## src/rtl/vga_tile_engine.sv

```systemverilog
// VGA timing generator with an on-chip tile map (req/ack write port) and external sprite-ROM pixel fetch.
// Optional feature: define SCROLL_EN to add per-frame scroll_x/scroll_y inputs.
module vga_tile_engine #(
  parameter int H_ACTIVE  = 640,
  parameter int H_FP      = 16,
  parameter int H_SYNC    = 96,
  parameter int H_BP      = 48,
  parameter int V_ACTIVE  = 480,
  parameter int V_FP      = 10,
  parameter int V_SYNC    = 2,
  parameter int V_BP      = 33,
  parameter int CLK_DIV   = 2,
  parameter int TILE_LOG2 = 5,
  parameter int MAP_COLS  = 20,
  parameter int MAP_ROWS  = 15,
  parameter int COL_W     = $clog2(MAP_COLS),
  parameter int ROW_W     = $clog2(MAP_ROWS),
  parameter int ID_W      = 9,
  parameter int ROM_AW    = ID_W + 2*TILE_LOG2,
  parameter int SYNC_POL  = 0
) (
  input  logic              fclk,
  input  logic              rst,
  input  logic              wr_req,
  input  logic [COL_W-1:0]  wr_x,
  input  logic [ROW_W-1:0]  wr_y,
  input  logic [ID_W-1:0]   wr_id,
  output logic              wr_ack,
  output logic [ROM_AW-1:0] rom_addr,
  input  logic [8:0]        rom_data,
`ifdef SCROLL_EN
  input  logic [COL_W+TILE_LOG2-1:0] scroll_x,
  input  logic [ROW_W+TILE_LOG2-1:0] scroll_y,
`endif
  output logic              hs,
  output logic              vs,
  output logic [2:0]        red,
  output logic [2:0]        green,
  output logic [2:0]        blue,
  output logic              frame_start
);

  localparam int H_TOTAL   = H_ACTIVE + H_FP + H_SYNC + H_BP;
  localparam int V_TOTAL   = V_ACTIVE + V_FP + V_SYNC + V_BP;
  localparam int H_W       = $clog2(H_TOTAL);
  localparam int V_W       = $clog2(V_TOTAL);
  localparam int DIV_W     = (CLK_DIV > 1) ? $clog2(CLK_DIV) : 1;
  localparam int MX_W      = COL_W + TILE_LOG2;
  localparam int MY_W      = ROW_W + TILE_LOG2;
  localparam int MAP_DEPTH = MAP_COLS * MAP_ROWS;
  localparam int MA_W      = $clog2(MAP_DEPTH);
  localparam logic SYNC_ON = (SYNC_POL != 0);
  localparam bit SHARE_BY_DIV = (CLK_DIV >= 2);

  logic [DIV_W-1:0]     div;
  logic                 tick;
  logic [H_W-1:0]       h_cnt;
  logic [V_W-1:0]       v_cnt;

  logic                 h_vis, v_vis, hs_now, vs_now, frame_pt;
  logic [MX_W-1:0]      px_map;
  logic [MY_W-1:0]      py_map;
  logic [COL_W-1:0]     tile_col;
  logic [ROW_W-1:0]     tile_row;
  logic                 rd_ok;
  logic [MA_W-1:0]      rd_idx, wr_idx;
  logic                 wr_slot, grant, wr_in_map;

  logic [ID_W-1:0]      tile_map [MAP_DEPTH];
  logic [ID_W-1:0]      tile_id;
  logic [TILE_LOG2-1:0] s1_px, s1_py;
  logic                 s1_vis, s1_hs, s1_vs;
  logic                 s2_vis, s2_hs, s2_vs;

`ifdef SCROLL_EN
  localparam logic [MX_W+1:0] H_WRAP = (MX_W+2)'(MAP_COLS << TILE_LOG2);
  localparam logic [MY_W+1:0] V_WRAP = (MY_W+2)'(MAP_ROWS << TILE_LOG2);
  logic [MX_W-1:0] scroll_x_q, sx;
  logic [MY_W-1:0] scroll_y_q, sy;
  logic [MX_W+1:0] hsum;
  logic [MY_W+1:0] vsum;
`endif

  assign tick = (div == DIV_W'(CLK_DIV - 1));

  always_comb begin
    h_vis    = h_cnt < H_W'(H_ACTIVE);
    v_vis    = v_cnt < V_W'(V_ACTIVE);
    hs_now   = (h_cnt >= H_W'(H_ACTIVE + H_FP) && h_cnt < H_W'(H_ACTIVE + H_FP + H_SYNC))
               ? SYNC_ON : ~SYNC_ON;
    vs_now   = (v_cnt >= V_W'(V_ACTIVE + V_FP) && v_cnt < V_W'(V_ACTIVE + V_FP + V_SYNC))
               ? SYNC_ON : ~SYNC_ON;
    frame_pt = (h_cnt == '0) && (v_cnt == '0);
`ifdef SCROLL_EN
    // On the frame's first tick the freshly sampled scroll must already apply to pixel (0,0).
    sx   = (tick && frame_pt) ? scroll_x : scroll_x_q;
    sy   = (tick && frame_pt) ? scroll_y : scroll_y_q;
    hsum = (MX_W+2)'(h_cnt) + (MX_W+2)'(sx);
    if (hsum >= H_WRAP) hsum = hsum - H_WRAP;
    if (hsum >= H_WRAP) hsum = hsum - H_WRAP;
    vsum = (MY_W+2)'(v_cnt) + (MY_W+2)'(sy);
    if (vsum >= V_WRAP) vsum = vsum - V_WRAP;
    if (vsum >= V_WRAP) vsum = vsum - V_WRAP;
    px_map = hsum[MX_W-1:0];
    py_map = vsum[MY_W-1:0];
`else
    px_map = MX_W'(h_cnt);
    py_map = MY_W'(v_cnt);
`endif
    tile_col  = px_map[MX_W-1:TILE_LOG2];
    tile_row  = py_map[MY_W-1:TILE_LOG2];
    rd_ok     = h_vis && v_vis && (int'(tile_col) < MAP_COLS) && (int'(tile_row) < MAP_ROWS);
    rd_idx    = rd_ok ? (MA_W'(tile_row) * MA_W'(MAP_COLS) + MA_W'(tile_col)) : '0;
    wr_in_map = (int'(wr_x) < MAP_COLS) && (int'(wr_y) < MAP_ROWS);
    wr_idx    = MA_W'(wr_y) * MA_W'(MAP_COLS) + MA_W'(wr_x);
    // Single-ported map: writes take cycles the display never reads on.
    wr_slot   = SHARE_BY_DIV ? !tick : (int'(h_cnt) >= H_ACTIVE);
    grant     = wr_req && !wr_ack && wr_slot;
  end

  always_ff @(posedge fclk) begin
    if (grant && wr_in_map) tile_map[wr_idx] <= wr_id;
  end

  always_ff @(posedge fclk or posedge rst) begin
    if (rst) begin
      div         <= '0;
      h_cnt       <= '0;
      v_cnt       <= '0;
      tile_id     <= '0;
      s1_px       <= '0;
      s1_py       <= '0;
      s1_vis      <= 1'b0;
      s1_hs       <= ~SYNC_ON;
      s1_vs       <= ~SYNC_ON;
      s2_vis      <= 1'b0;
      s2_hs       <= ~SYNC_ON;
      s2_vs       <= ~SYNC_ON;
      rom_addr    <= '0;
      hs          <= ~SYNC_ON;
      vs          <= ~SYNC_ON;
      red         <= '0;
      green       <= '0;
      blue        <= '0;
      frame_start <= 1'b0;
      wr_ack      <= 1'b0;
`ifdef SCROLL_EN
      scroll_x_q  <= '0;
      scroll_y_q  <= '0;
`endif
    end else begin
      wr_ack      <= grant;
      frame_start <= tick && frame_pt;
      if (tick) begin
        div <= '0;
        if (h_cnt == H_W'(H_TOTAL - 1)) begin
          h_cnt <= '0;
          v_cnt <= (v_cnt == V_W'(V_TOTAL - 1)) ? '0 : v_cnt + 1'b1;
        end else begin
          h_cnt <= h_cnt + 1'b1;
        end
`ifdef SCROLL_EN
        if (frame_pt) begin
          scroll_x_q <= scroll_x;
          scroll_y_q <= scroll_y;
        end
`endif
        if (!grant) tile_id <= tile_map[rd_idx];
        s1_px    <= px_map[TILE_LOG2-1:0];
        s1_py    <= py_map[TILE_LOG2-1:0];
        s1_vis   <= h_vis && v_vis;
        s1_hs    <= hs_now;
        s1_vs    <= vs_now;
        rom_addr <= {tile_id, s1_py, s1_px};
        s2_vis   <= s1_vis;
        s2_hs    <= s1_hs;
        s2_vs    <= s1_vs;
        hs       <= s2_hs;
        vs       <= s2_vs;
        red      <= s2_vis ? rom_data[8:6] : '0;
        green    <= s2_vis ? rom_data[5:3] : '0;
        blue     <= s2_vis ? rom_data[2:0] : '0;
      end else begin
        div <= div + 1'b1;
      end
    end
  end

endmodule
```

## config.mk

```make
export PLATFORM = asap7
export DESIGN_NAME = vga_tile_engine
export DESIGN_NICKNAME = d
export VERILOG_FILES = /design/src/rtl/vga_tile_engine.sv
export SDC_FILE = /design/constraint.sdc
export NUM_CORES = 2
export LEC_CHECK = 0
export CELL_PAD_IN_SITES_DETAIL_PLACEMENT = 1
export CELL_PAD_IN_SITES_GLOBAL_PLACEMENT = 2
export CORE_MARGIN = 3
export CORE_UTILIZATION = 44
export CORNER = BC
export DETAILED_ROUTE_END_ITERATION = 10
export DONT_BUFFER_PORTS = 1
export PLACE_DENSITY = 0.86
export SYNTH_ARGS = -nofsm -noshare
export SYNTH_HDL_FRONTEND = slang
export SYNTH_SLANG_ARGS = --single-unit
```

## constraint.sdc

```tcl
# times in ps, capacitances in fF
create_clock -name fclk -period 560 [get_ports fclk]
set_input_delay 168 -clock fclk [delete_from_list [all_inputs] [get_ports fclk]]
set_output_delay 168 -clock fclk [all_outputs]
set_load 5 [all_outputs]
```

==> impl_metrics.py <==
metrics = {
    "outcome": {
        "outcome": "finished, violations left",
        "violations": "max-slew violations",
    },
    "flow_run": {
        "cap_violations": 0,
    },
    "die": {
        "start_util_pct": 44.4,
        "die_height_um": 70.7,
        "io_pins": 62,
        "core_area_um2": 4160,
        "dieWidth_um": 70.7,
        "rows": 238,
        "die_area_um2": 5000,
    },
    "logic_synthesis": {
        "yosysTopAreaCellShare_pct": 42.7,
        "synth_area_leader_cell": "DFFHQNx1",
        "syn_inst": 13600,
        "yosysSeqAreaShare_pct": 44.3,
        "async_flop_share_pct": 2.81,
        "synth_most_common_cell": "DFFHQNx1",
        "avgSynthCellArea_um2": 0.136,
        "synth.area.top_cells": "DFFHQNx1, AO21x1, NOR2x1",
        "synth_area_um2": 1840,
        "synth_ff_type": "DFFHQNx1",
        "synthTopCellsByCount": "DFFHQNx1, AO21x1, NOR2x1",
        "synth_seq_cells": 2778,
        "ys_types": 45,
        "ys.warnings.count": 1,
    },
    "setup_path": {
        "crit_required_ps": 655,
        "crit_path_end_kind": "flip-flop",
        "crit_start": "v_cnt[5]$_DFFE_PP0P_",
        "criticalPathCategory": "reg2reg",
        "start_kind": "flip-flop",
        "path_max_fanout": 23,
        "ff2ff_setup_slack_ps": 12,
        "regToRegStartpoint": "v_cnt[5]$_DFFE_PP0P_",
        "worstPathArrival_ps": 643,
    },
    "clocking": {
        "cts_hold_buf": 0,
        "htree_levels": 4,
        "cts_made_buffers": 151,
        "cts_root_buf": "BUFx16f",
        "clkSinkCount": 2778,
        "cts_resized": 0,
        "cts_setup_buffers": 0,
        "clock_latency_ps": 107,
        "clockBufferDepth": 4,
        "cts_tree": "done",
        "clk_pin_slew_ps": 15,
    },
    "placed_design": {
        "gp_congestion": 0.607,
        "port_buffers": 0,
        "place.detailed.hpwl_um": 32100,
        "place_inst": 13300,
    },
    "pwr": {
        "p_sw_uw": 3410,
        "internal_power_uw": 12700,
        "p_clk_share_pct": 44.8,
        "p_seq_share_pct": 49.9,
        "p_leak_uw": 1.30,
        "power_frac_comb_pct": 5.4,
        "ir_worst_vdd_uv": 5780,
        "p_sw_share_pct": 21.1,
        "power_density_nw_per_um2": 8530,
    },
    "detailed_routing": {
        "routedWlPerCell_um": 3.70,
        "num_vias": 126000,
        "drt_iter0_drc": 3382,
        "dr.pass1.iters": 5,
        "ant_nets": 0,
        "routed_wl_um": 50400,
        "viasPerCell": 9.26,
        "remaining_drc_errors": 0,
    },
    "cells_and_area": {
        "drive_gt1_share_pct": 21.6,
        "areaGrowthSynthToFinish_pct": 2.71,
        "fin_nets": 12800,
        "n_fill_cell": 23800,
        "stdcell_count": 13600,
        "n_antenna_cell": 0,
        "postLayoutCoreUtil_pct": 45.6,
    },
    "grt": {
        "use_m2_pct": 26.8,
        "grt_util_m4_pct": 2.57,
        "grt_usage_pct": 11.5,
        "gr-total-overflow": 0,
        "grt_pass1_vias": 113000,
        "use_m3_pct": 23.8,
        "gr-max-usage-layer": "M2",
        "grt_max_degree": 145,
        "grt_pass1_wl_um": 72200,
    },
    "timing": {
        "setup_viol": 0,
        "finalMaxSlewViolations": 147,
        "clock_skew_ps": 13.0,
        "grt_setup_unrepaired": "false",
        "period_share_pct": 97.9,
        "slew_headroom_pct": -38.6,
        "max_freq_mhz": 1820,
        "tightest_slew_ps": 443,
        "post-route-min-period_ps": 548,
        "setup_tns_ps": 0,
        "hold_viol": 0,
    },
    "worst_hold_path": {
        "hold_class": "reg2reg",
        "hold_start": "s1_hs$_DFFE_PP1P_",
    },
}
## critical path, cell delays in order, from the launching register on
cell and delay [ps]:
DFFASRHQNx1 45, BUFx3 25, XNOR2x2 30, FAx1 159, INVx1 42, OR3x1 21, BUFx6f 17, BUFx6f 25
AO21x1 43, OAI22x1 25, OR4x1 30, AO221x1 28, OA221x2 28
## power by group through the flow
stage	clock network (µW)	logic (µW)	registers (µW)
after floorplan	0	752	8300
after global placement	0	844	8320
after detailed placement	0	858	8330
after CTS	7250	862	8070
after global routing	7460	907	8060
final	7230	871	8060
## kinds of logic after synthesis
group,after synthesis,share of synthesized area [%]
buffers and inverters,1498,5.75
other,1,0.00237
AOI/OAI and AO/OA,4842,27.9
xor gates and xnor gates,24,0.209
DFF,2778,44.3
adders and majority gates,6,0.0585
and+or+nand+nor,4435,21.8
## layout by cell type, fill, tap and decap left out, types with 48 or more instances in the layout
master and n:
DFFHQNx1 2700, AO21x1 2344, NOR2x1 1901, NAND2x1 1180, OA21x2 1103, AND2x2 653
AO221x1 579, OA211x2 210, BUFx3 210, BUFx24 168, AO22x1 167, INVx1 163
OAI21x1 163, NAND3x1 133, OR2x2 129, OR4x1 120, OR3x1 105, AOI221x1 100
AND3x1 91, DFFASRHQNx1 78, TIEHIx1 78, BUFx6f 72, AND4x1 59, AND5x1 50
AOI21x1 48
## per-layer routing
metal  wire length (µm)  part of all wire, %
M7                    0                    0
M6                    2               0.0040
M5                 1620                  3.2
M4                 5220                   10
M3                24600                   49
M2                19000                   38
## path summary, 6_finish.rpt
check                                              end  cells past startpoint
worst max register to register  tile_id[2]$_DFFE_PP0P_                     12
worst min register to register       s2_hs$_DFFE_PP1P_                      1
worst max-delay path            tile_id[2]$_DFFE_PP0P_                     12
max in group asynchronous           red[2]$_DFFE_PP0P_                      2
worst min-delay path                 s2_hs$_DFFE_PP1P_                      1
min in group asynchronous         s1_py[4]$_DFFE_PP0P_                      1
## area by class of cell
cell class,count,area (µm²),share of cell area [%]
Tap cell,716,20.9,1.10
Multi-Input combinational cell,9307,922,48.7
Timing Repair Buffer,304,37.6,1.98
Tie cell,78,3.41,0.180
Clock inverter,31,3.38,0.179
Sequential cell,2778,817,43.1
Inverter,165,7.26,0.383
Clock buffer,240,83.2,4.39
## metrics by stage
| step | cell area, µm² | total power, µW | worst slack (ps) | hold slack (ps) |
|---|---|---|---|---|
| 4_1_cts | 1890 | 16200 | 22.6 | 37.5 |
| 3_5_place_dp | 1810 | 9180 | 28.8 | 38.0 |
| 2_1_floorplan | 1850 | 9060 | 53.7 | 28.3 |
| 5_1_grt | 1890 | 16400 | 10.5 | 39.8 |
| 3_3_place_gp | 1800 | 9160 | 33.9 | 38.0 |
| 6_report | 1890 | 16200 | 11.6 | 38.7 |
## registers in the layout (all words and copies together) (netlist names), 3 cells and up
signal    count
red           3
green         3
s1_py         5
tile_id       9
s1_px         5
tile_map   2700
h_cnt        10
v_cnt        10
rom_addr     19
blue          3
Power figures use the tool's default switching activity.
